[src/rtl/fetch_pkg.sv]
// Shared types and widths for the instruction-fetch sequencer.
package fetch_pkg;
   localparam int PC_W    = 32;
   localparam int INSTR_W = 32;

   typedef enum logic [1:0] {
      IDLE  = 2'd0,
      REQ   = 2'd1,
      HOLD  = 2'd2,
      DRAIN = 2'd3
   } fetch_state_t;
endpackage

[src/rtl/fetch_skid_buffer.sv]
// One-entry decode-facing output buffer with a one-entry skid register behind it.
module fetch_skid_buffer
   import fetch_pkg::*;
(
   input  logic               clk,
   input  logic               rst,
   input  logic               stall,
   input  logic               flush,
   input  logic               load,
   input  logic [INSTR_W-1:0] load_instr,
   input  logic [PC_W-1:0]    load_pc,
   output logic               if_valid,
   output logic [INSTR_W-1:0] if_instr,
   output logic [PC_W-1:0]    if_pc
);
   logic               skid_valid;
   logic [INSTR_W-1:0] skid_instr;
   logic [PC_W-1:0]    skid_pc;
   logic               consume;
   logic               buf_free;

   assign consume  = if_valid & ~stall;
   assign buf_free = ~if_valid | ~stall;

   always_ff @(posedge clk or posedge rst) begin
      if (rst) begin
         if_valid   <= 1'b0;
         if_instr   <= '0;
         if_pc      <= '0;
         skid_valid <= 1'b0;
         skid_instr <= '0;
         skid_pc    <= '0;
      end else if (flush) begin
         if_valid   <= 1'b0;
         skid_valid <= 1'b0;
      end else if (load) begin
         // the sequencer only loads while the skid is empty
         if (buf_free) begin
            if_valid <= 1'b1;
            if_instr <= load_instr;
            if_pc    <= load_pc;
         end else begin
            skid_valid <= 1'b1;
            skid_instr <= load_instr;
            skid_pc    <= load_pc;
         end
      end else if (consume) begin
         if (skid_valid) begin
            if_instr   <= skid_instr;
            if_pc      <= skid_pc;
            skid_valid <= 1'b0;
         end else begin
            if_valid <= 1'b0;
         end
      end
   end
endmodule

[src/rtl/fetch_sequencer.sv]
// Fetch controller: owns the PC and sequences it against a hold-until-ready imem handshake.
//   state | meaning
//   IDLE  | no request; start fetching next cycle
//   REQ   | request outstanding at imem_addr
//   HOLD  | buffer and skid full; wait for decode to consume
//   DRAIN | finish a request abandoned by redirect, drop its data
module fetch_sequencer
   import fetch_pkg::*;
#(
   parameter logic [PC_W-1:0] RESET_PC = 32'h0000_0000,
   parameter logic [PC_W-1:0] PC_INC   = 32'd1
) (
   input  logic               clk,
   input  logic               reset,
   output logic               imem_req,
   output logic [PC_W-1:0]    imem_addr,
   input  logic               imem_ready,
   input  logic [INSTR_W-1:0] imem_rdata,
   input  logic               stall,
   input  logic               redirect_valid,
   input  logic [PC_W-1:0]    redirect_pc,
   output logic               if_valid,
   output logic [INSTR_W-1:0] if_instr,
   output logic [PC_W-1:0]    if_pc,
   output logic [PC_W-1:0]    pc
);
   fetch_state_t    state;
   logic [PC_W-1:0] fetch_pc;
   logic [PC_W-1:0] next_pc;
   logic            buf_free;
   logic            consume;
   logic            load;

   assign next_pc  = fetch_pc + PC_INC;
   assign buf_free = ~if_valid | ~stall;
   assign consume  = if_valid & ~stall;
   assign load     = (state == REQ) & imem_ready & ~redirect_valid;
   assign pc       = fetch_pc;

   always_ff @(posedge clk or posedge reset) begin
      if (reset) begin
         state     <= IDLE;
         fetch_pc  <= RESET_PC;
         imem_req  <= 1'b0;
         imem_addr <= '0;
      end else if (redirect_valid) begin
         fetch_pc <= redirect_pc;
         imem_req <= 1'b1;
         // an unfinished request must still complete before the new target goes out
         if ((state == REQ || state == DRAIN) && !imem_ready) begin
            state <= DRAIN;
         end else begin
            state     <= REQ;
            imem_addr <= redirect_pc;
         end
      end else begin
         case (state)
            IDLE: begin
               state     <= REQ;
               imem_req  <= 1'b1;
               imem_addr <= fetch_pc;
            end
            REQ: begin
               if (imem_ready) begin
                  fetch_pc <= next_pc;
                  if (buf_free) begin
                     imem_addr <= next_pc;
                  end else begin
                     state    <= HOLD;
                     imem_req <= 1'b0;
                  end
               end
            end
            HOLD: begin
               if (consume) begin
                  state     <= REQ;
                  imem_req  <= 1'b1;
                  imem_addr <= fetch_pc;
               end
            end
            DRAIN: begin
               if (imem_ready) begin
                  state     <= REQ;
                  imem_addr <= fetch_pc;
               end
            end
            default: state <= IDLE;
         endcase
      end
   end

   fetch_skid_buffer u_skid (
      .clk        (clk),
      .rst        (reset),
      .stall      (stall),
      .flush      (redirect_valid),
      .load       (load),
      .load_instr (imem_rdata),
      .load_pc    (imem_addr),
      .if_valid   (if_valid),
      .if_instr   (if_instr),
      .if_pc      (if_pc)
   );
endmodule
[config.mk]
export PLATFORM = ihp-sg13g2
export DESIGN_NAME = fetch_sequencer
export DESIGN_NICKNAME = d
export VERILOG_FILES = /design/src/rtl/fetch_pkg.sv /design/src/rtl/fetch_skid_buffer.sv /design/src/rtl/fetch_sequencer.sv
export SDC_FILE = /design/constraint.sdc
export NUM_CORES = 1
export LEC_CHECK = 0
export BUFFER_PORTS_ARGS = -buffer_cell sg13g2_buf_2
export CAP_MARGIN = 20
export CORE_ASPECT_RATIO = 1.4
export CORE_MARGIN = 20
export CORE_UTILIZATION = 30
export DETAILED_ROUTE_END_ITERATION = 7
export SLEW_MARGIN = 20
export SYNTH_ARGS = -nofsm -noshare
export SYNTH_HDL_FRONTEND = slang
export SYNTH_HIERARCHICAL = 1
export SYNTH_SLANG_ARGS = --single-unit
[constraint.sdc]
create_clock -name clk -period 6.7 [get_ports clk]
set_input_delay 1.005 -clock clk [delete_from_list [all_inputs] [get_ports clk]]
set_output_delay 1.005 -clock clk [all_outputs]
set_load 0.005 [all_outputs]
-- Word level (Yosys, flattened, before mapping)
Index checks and enable logic that the tools add are counted.
W data, S select, Z words.
- register bits after elaboration: 197
- input bits: 69
- logic and storage cells: 89
- output and inout port bits: 130
- reduce and logical (&&, ||, !) cells: 18
- add/sub/neg operators: 1
- bitwise logic cells: 8
- muxes and demuxes: 39
- equal/unequal tests: 13
- operator list (operator ; number):
    $mux W32 ; 17
    $pmux W32 S4 ; 1
    $add A32 B1 Y32 const B ; 1
    $ne A3 B3 Y1 const B ; 8
    $mux W1 ; 13
    $mux W2 ; 6
    $reduce_and A4 Y1 ; 3
    $pmux W2 S4 ; 1
    $reduce_bool A2 Y1 ; 4
    $reduce_and A3 Y1 ; 2
    $reduce_and A5 Y1 ; 1
    $eq A2 B2 Y1 const B ; 2
    $ne A2 B2 Y1 const B ; 2
    $not A1 Y1 ; 4
    $reduce_and A2 Y1 ; 2
    $reduce_bool A4 Y1 ; 1
    $and A1 B1 Y1 ; 3
    $pmux W1 S3 ; 1
    $reduce_bool A3 Y1 ; 1
    $eq A2 B1 Y1 const B ; 1
    $logic_not A2 Y1 ; 1
    $logic_and A1 B1 Y1 ; 1
    $logic_not A1 Y1 ; 1
    $logic_or A1 B1 Y1 ; 1
    $or A1 B1 Y1 ; 1

-- Depth between registers and ports, before layout
Gate-level depths: netlist of run 1.
- word-level depth: 6
- depth in mapped cells: 11

-- Hierarchy
The synthesis of run 1 kept the hierarchy.
- by module, submodules not included (module ; area an instance (sq um) ; instances ; cells an instance):
    fetch_skid_buffer ; 10703.1 ; 1 ; 357
    fetch_sequencer ; 7215.8 ; 1 ; 458

-- Worst setup path after synthesis of run 1
No wires, ideal clock.
- path kind: input -> register
- start: input port redirect_valid
- end: register u_skid.skid_pc[31]
- setup slack: 4.332 ns
- data required time: 6.578 ns
- arrival: 2.246 ns
- stages: 11
- path through: buf_1 buf_1 buf_2 buf_2 nor3_1 buf_8 inv_4 nor3_2 buf_8 buf_16 mux2_1
- word-level cells in the longest chain between the ends: 3
- ends and longest elaborated chain (element ; RTL line ; source):
    start, declared ; fetch_sequencer.sv:20 ; input logic redirect_valid,
    $not A1 Y1 (no line) ; -- ;
    $and A1 B1 Y1 ; fetch_sequencer.sv:37 ; assign load = (state == REQ) & imem_ready & ~redirect_valid;
    via load ; fetch_sequencer.sv:32 ; logic load;
    $reduce_and A3 Y1 (no line) ; -- ;
    end signal, assigned ; fetch_skid_buffer.sv:45 ; skid_pc <= load_pc;
    end, declared ; fetch_skid_buffer.sv:18 ; logic [PC_W-1:0] skid_pc;
The timed path passes the listed nets, and every way through them passes these cells.
A chain may end at the register's enable or synchronous reset.

-- Worst setup path in the final report of run 1
- start: input port imem_ready
- end: register u_skid.if_instr[2]
- word-level cells in the longest chain between the ends: 4
- elaborated cells on any way between the ends: 7
- classes of those cells: eq/ne (1); mux (1); bitwise (2); reduce/logical (3)
- ends and longest elaborated chain (element ; RTL line ; source):
    start, declared ; fetch_sequencer.sv:17 ; input logic imem_ready,
    $and A1 B1 Y1 (*) (2 in series) ; fetch_sequencer.sv:37 ;
    via load ; fetch_sequencer.sv:32 ;
    $ne A2 B2 Y1 (no line) or $reduce_bool A2 Y1 (tied branches) ; -- ;
    $reduce_and A4 Y1 (no line) ; -- ;
    end signal, assigned ; fetch_skid_buffer.sv:40 ; if_instr <= load_instr;
    end signal, assigned ; fetch_skid_buffer.sv:49 ; if_instr <= skid_instr;
    end, declared ; fetch_skid_buffer.sv:13 ; output logic [INSTR_W-1:0] if_instr,
Mark *: on every way through the listed nets, which the timed path passes. The rest lies on a longest branch.

==> results_dict.tcl, run 1 <==
set metrics [dict create \
    run_status "complete, but fails checks" \
    failed_checks "fanout limit" \
    via_count 6840 \
    period_needed_ns 2.565 \
    timing.final.crit_share 0.3829 \
    h-tree-depth 5 \
    dpl.hpwl_microns 30830 \
    mostFrequentLayoutCell "mux2_1" \
    hp-start "u_skid/if_instr[31]" \
    grt_use_total 0.06328 \
    combinationalPowerShare 0.097 \
    clk_pin_slew_ns 0.02 \
    maxCapViolations 0 \
    grt_pass1_vias 7194 \
    finalWorstSetupSlack_ns 4.135 \
    synthToLayoutAreaGrowth_pct 19.90 \
    synth_cell_types 33 \
    hold_violations 0 \
    p_leak_nw 2460 \
    fmax_mhz 389.8 \
    antenna_found_initial 0 \
    syn_area_sq_um 17920 \
    cp-start-kind "input port" \
    cts_tree "done" \
    timing.rr.start "pc[0]" \
    io_pins 199 \
    final_core_util 0.3680 \
    cts_buffer_depth 3 \
    ant_nets 0 \
    hp-class "reg2reg" \
    syn_avg_cell_area_sq_um 21.99 \
    reg2reg_slack_ns 4.48 \
    internal_power_w 0.003078 \
    skew_ns 0.01046 \
    slew_headroom 0.7972 \
    clkPwrFrac 0.397 \
    power_frac_seq 0.506 \
    cp-startpoint "imem_ready" \
    slew_violations 0 \
    insertion_delay_ns 0.30 \
    critical_path_class "in2reg" \
    drv_fanout 1 \
    die_x_microns 246.6 \
    end_kind "flop" \
    cts_inserted_buffers 49 \
    synth_fp_nets 884 \
    rsz0062_at_grt "no" \
    grt_pass1_wl_microns 57100 \
    tightest_slew_ns 0.5084 \
    root_buffer "buf_16" \
    start_util 0.3069 \
    via_per_inst 6.258 \
    drc_errors 0 \
    wirelength_microns 39070 \
    dp_slack_ns 3.813 \
    die-area_sq_um 81160 \
    p_total_w 0.003741 \
    nets 1159 \
    cp_data_required_time_ns 6.87 \
    final-setup-viol-count 0 \
    ir_drop_mv 2.278 \
    post-cts-setup-buffers 0 \
    num_antenna_cells 0 \
    yosys_warnings 4 \
    numClockSinks 197 \
    p_switching_w 0.0006611 \
    synth_flop_cell "dfrbpq_1" \
    ys_ff_latch 197 \
    drive_gt1_frac 0.2333 \
    drt-initial-drc-count 341 \
    tap_cells 0 \
    grt_overflow 0 \
    drt-pass1-iter-count 4 \
    path_max_fanout 8 \
    cts.repair.resized 0 \
    p_sw_frac 0.1767 \
    setup-tns-final_ns 0 \
    final_cell_mix "mux2_1 (201), buf_2 (198), dfrbpq_1 (197)" \
    powerDensity_nw_per_um2 174.1 \
    core_sq_um 58380 \
    cts_hold_buf 0 \
    wl_per_cell_microns 35.75 \
    synth_seq_area_share 0.5386 \
    crit_arrival_ns 2.73 \
    grt_max_degree 17 \
    portBuffers 198 \
    die_h_microns 329.2 \
    place_congestion 0.5307 \
    synthCells 815 \
    fp-row-count 75 \
]
==> through the flow <==
step | area [sq um] | hold WS [ns] | instances
floorplan | 17920 | 0.2896 | 815
global placement | 19230 | 0.3076 | 1039
detailed placement | 19230 | 0.3085 | 1039
CTS | 21480 | 0.3154 | 1093
global route | 21480 | 0.3219 | 1093
finish | 21480 | 0.3121 | 1093
==> worst max-delay path: stages <==
cell,delay [ns]
buf_2,0.10
inv_1,0.09
nor3_1,0.29
a21oi_2,0.08
nor3_2,0.24
buf_1,0.24
buf_1,0.23
buf_1,0.25
mux2_1,0.21
==> routing by layer <==
layer / vias up / GRT usage / routed length [microns]
Metal2: 3206 / 0.1579 / 21150
Metal5: - / 0 / 12
Metal4: 4 / 0 / 287
Metal3: 79 / 0.1014 / 17630
Metal1: 3551 / - / -
==> cell usage after synthesis, drive strengths merged (12+ instances only) <==
master  count  area share
nor3       12      0.0073
dfrbpq    197        0.54
xor2       35       0.028
buf        64       0.063
o21ai      57       0.029
nand2      57       0.023
xnor2      19       0.015
mux2      201        0.20
nor2       40       0.016
nand3      20       0.010
inv        12      0.0039
a21oi      28       0.014
==> state kept, by name, summed over array words and instances (netlist names) <==
register,cells
imem_addr,32
pc,32
u_skid/if_instr,32
u_skid/if_pc,32
u_skid/skid_instr,32
u_skid/skid_pc,32
state,2
imem_req,1
u_skid/if_valid,1
u_skid/skid_valid,1
==> cell type report <==
type	count	area, sq um
clock inverters	5	27.22
clock buffers	49	2223
fillers	3583	36890
inverters	12	70.76
multi-input cells	542	7063
flip-flops and latches	197	9651
repair buffers	288	2449
==> worst paths after layout <==
path                                             to  cells past startpoint
worst min register to register  u_skid/if_instr[31]                      1
worst max register to register               pc[20]                      8
max in group asynchronous        u_skid/if_instr[0]                      7
worst max-delay path             u_skid/if_instr[2]                      9
worst min-delay path            u_skid/if_instr[31]                      1
min in group asynchronous           u_skid/if_pc[4]                      2
==> power groups by stage <==
stage	sequential [W]	clock (W)	combinational, W
global placement	0.00190	0	0.000364
floorplan	0.00189	0	0.000210
detailed placement	0.00191	0	0.000370
finish	0.00189	0.00148	0.000363
global route	0.00191	0.00155	0.000400
CTS	0.00190	0.00150	0.000371
==> cell families after synthesis <==
logic type      count (synthesis)  synth area share
mux                           201            0.2035
flops                         197            0.5386
simple gates                  184           0.09012
compound gates                103           0.05680
buf+inv                        76           0.06723
xor+xnor                       54           0.04374
Power figures use the tool's default switching activity.
==> run 2, diff against run 1 <==
==> constraint.sdc (replaced) <==
create_clock -name clk -period 2.69 [get_ports clk]
set_input_delay 0.4035 -clock clk [delete_from_list [all_inputs] [get_ports clk]]
set_output_delay 0.4035 -clock clk [all_outputs]
set_load 0.005 [all_outputs]
==> run 2 against run 1 <==
Effect of this change: the flow still finishes with violations (fanout limit); via count is 0.42% higher; sequential share of layout area fell by 0.15 points; cell area increased by 0.33%; combinational power up 150%; clock power grew to 2.5 times the previous value; routed wire length down 0.59%; clock-buffer cell count did not move; largest cell class unchanged; largest power group unchanged.
==> results_dict.tcl, run 2 (synthesis gave the netlist of run 1 again) <==
set metrics [dict create \
    run_status "complete, but fails checks" \
    failed_checks "fanout limit" \
    post-cts-setup-buffers 0 \
    root_buffer "buf_16" \
    dp_slack_ns 0.5134 \
    crit_arrival_ns 2.18 \
    place_congestion 0.5368 \
    internal_power_w 0.007669 \
    path_buf_inv 1 \
    final_cell_mix "buf_2 (208), mux2_1 (201), dfrbpq_1 (197)" \
    start_util 0.3069 \
    ir_drop_mv 4.607 \
    final-setup-viol-count 0 \
    use_metal2 0.1550 \
    hold_violations 0 \
    combinationalPowerShare 0.096 \
    path_cells "and3_1 -> nand4_1 -> nor4_2 -> buf_1 -> nand3_1 -> xnor2_1 -> mux2_1" \
    grt_use_metal4 0.0005924 \
    grt_use_total 0.06308 \
    max_stage_delay_ns 0.46 \
    clk_pin_slew_ns 0.02 \
    die_h_microns 329.2 \
    critical_path_class "reg2reg" \
    clkPwrFrac 0.398 \
    numClockSinks 197 \
    end_kind "flop" \
    insertion_delay_ns 0.29 \
    crit_family "simple AND/OR/NAND/NOR gates" \
    powerDensity_nw_per_um2 432.6 \
    tap_cells 0 \
    drc_errors 0 \
    wirelength_microns 38840 \
    drt-initial-drc-count 313 \
    slew_headroom 0.7983 \
    core_sq_um 58380 \
    grt_overflow 0 \
    ant_nets 0 \
    fp-row-count 75 \
    dr_wl_metal3_microns 17780 \
    path_max_fanout 8 \
    cp_data_required_time_ns 2.86 \
    io_pins 199 \
    antenna_found_initial 0 \
    die-area_sq_um 81160 \
    tightest_slew_ns 0.5057 \
    mostFrequentLayoutCell "buf_2" \
    use_metal3 0.1025 \
    wl_metal2_microns 20310 \
    p_switching_w 0.001653 \
    maxCapViolations 0 \
    fmax_mhz 497.5 \
    regArea_sq_um 9651 \
    worst_path_max_delay_cell "nor4_2" \
    reg2reg_slack_ns 0.68 \
    drt-pass1-iter-count 4 \
    drv_fanout 1 \
    period_needed_ns 2.010 \
    grt-busiest-layer "Metal2" \
    hold-worst-slack_ns 0.2882 \
    wl_metal4_microns 746 \
    p_sw_frac 0.1773 \
    power_frac_seq 0.506 \
    grt_pass1_wl_microns 57080 \
    slew_violations 0 \
    cts_buffer_depth 3 \
    p_leak_nw 2460 \
    nets 1165 \
    cp-start-kind "flop" \
    synthToLayoutAreaGrowth_pct 20.29 \
    setup-tns-final_ns 0 \
    timing.final.crit_share 0.7472 \
    final_core_util 0.3692 \
    portBuffers 198 \
    hp-class "in2reg" \
    cts_tree "done" \
    cts_inserted_buffers 49 \
    finalWorstSetupSlack_ns 0.6801 \
    num-fill-cells 3576 \
    cts_hold_buf 0 \
    h-tree-depth 5 \
    wl_per_cell_microns 35.34 \
    num_antenna_cells 0 \
    stdcell_area_sq_um 21560 \
    skew_ns 0.004809 \
    dpl.hpwl_microns 30740 \
    die_x_microns 246.6 \
    grt_pass1_vias 7408 \
    multi_input_area_sq_um 7063 \
    via_count 6869 \
    grt_max_degree 17 \
    rsz0062_at_grt "no" \
    via_per_inst 6.250 \
    placed_cell_area_sq_um 19310 \
    drive_gt1_frac 0.2429 \
    cts.repair.resized 0 \
]
-- run 2: cell types whose count changed in the layout (fill, tap and decap cells not counted) --
| cell | previous run | this run |
|---|---|---|
| buf_1 | 90 | 85 |
| inv_2 | 0 | 1 |
| inv_1 | 16 | 15 |
| buf_4 | 0 | 1 |
| buf_2 | 198 | 208 |
-- run 2: path summary, 6_finish.rpt --
kind | from | end | cells past startpoint
max in group asynchronous | reset | u_skid/if_pc[19] | 5
min | redirect_valid | u_skid/if_valid | 2
max | pc[12] | pc[31] | 7
min in group asynchronous | reset | u_skid/skid_instr[12] | 2
max reg2reg | pc[12] | pc[31] | 7
min reg2reg | u_skid/if_pc[16] | u_skid/if_pc[16] | 1
-- run 2: power by group through the flow --
stage / logic, W / clock network (W) / registers, W
2_1_floorplan: 0.000524 / 0 / 0.00469
3_3_place_gp: 0.000905 / 0 / 0.00474
3_5_place_dp: 0.000916 / 0 / 0.00475
4_1_cts: 0.000921 / 0.00376 / 0.00473
5_1_grt: 0.000996 / 0.00387 / 0.00476
6_report: 0.000896 / 0.00371 / 0.00472
-- run 2: worst reg2reg max path: stages (launching register included) --
cell and delay [ns]:
dfrbpq_1 0.26, and3_1 0.22, nand4_1 0.30, nor4_2 0.46
buf_1 0.27, nand3_1 0.15, xnor2_1 0.12, mux2_1 0.12
-- run 2: area by class of cell --
class / count / area share
repair buffers: 294 / 0.1168
clock buffers: 49 / 0.1031
inverters: 12 / 0.003367
multi-input cells: 542 / 0.3277
clock inverters: 5 / 0.001263
flip-flops and latches: 197 / 0.4477
-- run 2: metrics by stage --
step	cells	total power, W
after CTS	1099	0.009407
after global routing	1099	0.009634
after floorplan	815	0.005214
final	1099	0.009324
after global placement	1045	0.005649
after detailed placement	1045	0.005666
-- run 2: layer usage --
metal	share of wire	vias up
Metal4	0.019	2
Metal1	-	3571
Metal2	0.52	3186
Metal3	0.46	110
Metal5	0	-
==> run 3, diff against run 2 <==
--- a/config.mk
+++ b/config.mk
@@ -5,6 +5,7 @@
 export SDC_FILE = /design/constraint.sdc
 export NUM_CORES = 1
 export LEC_CHECK = 0
+export ABC_AREA = 1
 export BUFFER_PORTS_ARGS = -buffer_cell sg13g2_buf_2
 export CAP_MARGIN = 20
 export CORE_ASPECT_RATIO = 1.4
==> constraint.sdc (replaced) <==
create_clock -name clk -period 2.1 [get_ports clk]
set_input_delay 0.315 -clock clk [delete_from_list [all_inputs] [get_ports clk]]
set_output_delay 0.315 -clock clk [all_outputs]
set_load 0.005 [all_outputs]
==> run 3 against run 2 <==
Effect of this change: sequential power is 67% higher; critical path depth is 12 higher; routed wire length is 11% higher; the run ends with fanout limit, setup timing unresolved; global-route usage is 0.75 points higher; fmax is 11% lower; largest power group unchanged.
==> results_dict.tcl, run 3 <==
set metrics [dict create \
    run_status "complete, but fails checks" \
    failed_checks "fanout limit, setup timing" \
    stdcell_area_sq_um 23160 \
    fmax_mhz 443.2 \
    powerDensity_nw_per_um2 707.3 \
    period_needed_ns 2.256 \
    fp-row-count 75 \
    clkPwrFrac 0.289 \
    yosysMostFrequentCell "nand2_1" \
    antenna_found_initial 0 \
    h-tree-depth 5 \
    cpMostUsedCell "nor3_2" \
    synthCells 1199 \
    grt_use_total 0.07057 \
    core_sq_um 58510 \
    portBuffers 198 \
    synth_fp_nets 1268 \
    end_kind "flop" \
    internal_power_w 0.01219 \
    timing.rr.start "pc[1]" \
    power_frac_seq 0.480 \
    hold_path_depth 3 \
    p_leak_nw 2356 \
    muxShareOfSynthArea 0.002022 \
    grt_pass1_vias 9340 \
    hold_path_end "u_skid/skid_instr[4]" \
    syn_avg_cell_area_sq_um 14.97 \
    numClockSinks 197 \
    synth-compound-area-share 0.1484 \
    post-place-cells 1514 \
    skew_ns 0.004995 \
    final_core_util 0.3957 \
    critical_path_class "reg2reg" \
    drc_errors 0 \
    synthSimpleGateAreaFrac 0.2154 \
    path_buf_inv 3 \
    p_sw_frac 0.2557 \
    maxCapViolations 0 \
    drt-pass1-iter-count 5 \
    worst_path_max_delay_cell "dfrbpq_2" \
    mostFrequentLayoutCell "nand2_1" \
    num_antenna_cells 0 \
    grt_pass1_wl_microns 65360 \
    tap_cells 0 \
    cp_data_required_time_ns 2.27 \
    r2r-end "pc[28]" \
    hold_violations 0 \
    final_cells 1598 \
    root_buffer "buf_16" \
    synth_largest_area_cell "dfrbpq_1" \
    via_count 9242 \
    ys_ff_latch 197 \
    path_max_fanout 4 \
    drt-initial-drc-count 473 \
    io_pins 199 \
    num-fill-cells 3682 \
    syn_area_sq_um 17940 \
    max_stage_delay_ns 0.19 \
    hp-class "in2reg" \
    combinationalPowerShare 0.230 \
    dpl.hpwl_microns 34510 \
    slew_headroom 0.7658 \
    crit_arrival_ns 2.42 \
    nets 1664 \
    synth_top_area_share 0.5379 \
    drive_gt1_frac 0.2028 \
    insertion_delay_ns 0.30 \
    timing.final.crit_share 1.074 \
    rsz0062_at_grt "yes" \
    final_cell_mix "nand2_1 (297), buf_2 (211), buf_1 (195)" \
    wl_metal4_microns 1614 \
    yosys-top-cells-count "nand2_1 (299), dfrbpq_1 (197), inv_1 (160)" \
    finalWorstSetupSlack_ns -0.1564 \
    synth_cell_types 28 \
    wirelength_microns 43260 \
    drv_fanout 1 \
    path_cells "nand2_2 -> nor3_2 -> nand4_1 -> buf_2 -> nor3_2 -> nand4_1 -> nor3_2 -> nand4_1 -> nor3_2 -> nand3_1 -> buf_4 -> nor3_2 -> nand3_1 -> buf_4 -> nor2_2 -> nand2_2 -> xnor2_1 -> nand2_1 -> a21oi_1" \
    setup-tns-final_ns -1.799 \
    start_util 0.3067 \
    tightest_slew_ns 0.5873 \
    via_per_inst 5.783 \
    wl_per_cell_microns 27.07 \
    hp-start "imem_rdata[4]" \
    clk_pin_slew_ns 0.02 \
    p_switching_w 0.004188 \
    synthToLayoutAreaGrowth_pct 29.04 \
    synth_seq_area_share 0.5379 \
    final-setup-viol-count 17 \
    cts_buffer_depth 3 \
    cts_tree "done" \
    synth_xor_area_frac 0.0008090 \
    wl_metal2_microns 22650 \
    die-area_sq_um 81260 \
    grt_max_degree 17 \
    placed_cell_area_sq_um 20560 \
    dr_wl_metal3_microns 18990 \
    cp-start-kind "flop" \
    ant_nets 0 \
    slew_violations 0 \
    ff2ff_path_depth 19 \
    die_x_microns 246.7 \
    synth_flop_cell "dfrbpq_1" \
    ir_drop_mv 10.15 \
    synth_comb_area_leader "simple AND/OR/NAND/NOR gates" \
    place_congestion 0.5269 \
    crit_family "simple AND/OR/NAND/NOR gates" \
    synth_area_leaders "dfrbpq_1 (54%), nand2_1 (12%), o21ai_1 (7.8%)" \
    die_h_microns 329.4 \
    hold-worst-slack_ns 0.1910 \
    grt_overflow 0 \
    yosys_warnings 4 \
    reg2reg_slack_ns -0.16 \
    cts_inserted_buffers 49 \
]
run 3: per-stage QoR:
stage	total power, W	worst slack (ns)
2_1_floorplan	0.009611	-0.2186
3_3_place_gp	0.01155	-0.1164
3_5_place_dp	0.01163	-0.1648
4_1_cts	0.01653	-0.1459
5_1_grt	0.01727	-0.3482
6_report	0.01638	-0.1564
run 3: area by class of cell:
| cell class | instances | area [sq um] | share of cell area |
|---|---|---|---|
| clock buffers | 49 | 2223 | 0.09599 |
| clock inverters | 5 | 27.22 | 0.001175 |
| inverters | 163 | 909.0 | 0.03926 |
| multi-input cells | 762 | 6688 | 0.2888 |
| flip-flops and latches | 197 | 9656 | 0.4170 |
| repair buffers | 422 | 3652 | 0.1577 |
run 3: cell families after synthesis:
kind of cell / Yosys count
AND/OR/NAND/NOR: 488
AO/OA/AOI/OAI: 271
buffers and inverters: 240
flip-flops: 197
multiplexers: 2
XOR/XNOR: 1
run 3: power by group through the flow:
stage | sequential (W) | clock [W] | combinational (W)
after floorplan | 0.00771 | 0 | 0.00190
after global placement | 0.00790 | 0 | 0.00365
after detailed placement | 0.00794 | 0 | 0.00370
after CTS | 0.00791 | 0.00480 | 0.00382
after global routing | 0.00804 | 0.00495 | 0.00427
final | 0.00787 | 0.00474 | 0.00377
run 3: what timing repair did:
action,CTS,global route
gates resized for setup,13,18
setup buffers,41,6
endpoints found under the setup margin,17,37
pin swaps,6,11
hold buffers,0,0
run 3: worst register-to-register path, stage by stage (launching register included):
cell      delay (ns)
dfrbpq_2        0.19
nand2_2         0.06
nor3_2          0.09
nand4_1         0.12
buf_2           0.11
nor3_2          0.09
nand4_1         0.15
nor3_2          0.12
nand4_1         0.16
nor3_2          0.13
nand3_1         0.10
buf_4           0.10
nor3_2          0.11
nand3_1         0.10
buf_4           0.10
nor2_2          0.10
nand2_2         0.07
xnor2_1         0.10
nand2_1         0.07
a21oi_1         0.07
run 3: per-layer routing:
metal,vias to the layer above,share of wire,GRT usage
Metal3,236,0.44,0.1100
Metal2,4115,0.52,0.1772
Metal5,-,0,0
Metal4,0,0.037,0.002908
Metal1,4891,-,-
run 3: worst max-delay path by stage:
stage	start	end	slack (ns)	cells after the start
floorplan	pc[1]	imem_addr[31]	-0.22	16
global placement	pc[3]	imem_addr[30]	-0.12	18
detailed placement	pc[1]	imem_addr[30]	-0.16	18
CTS	pc[1]	imem_addr[31]	-0.15	19
global route	pc[1]	imem_addr[31]	-0.35	19
finish	pc[1]	pc[28]	-0.16	19
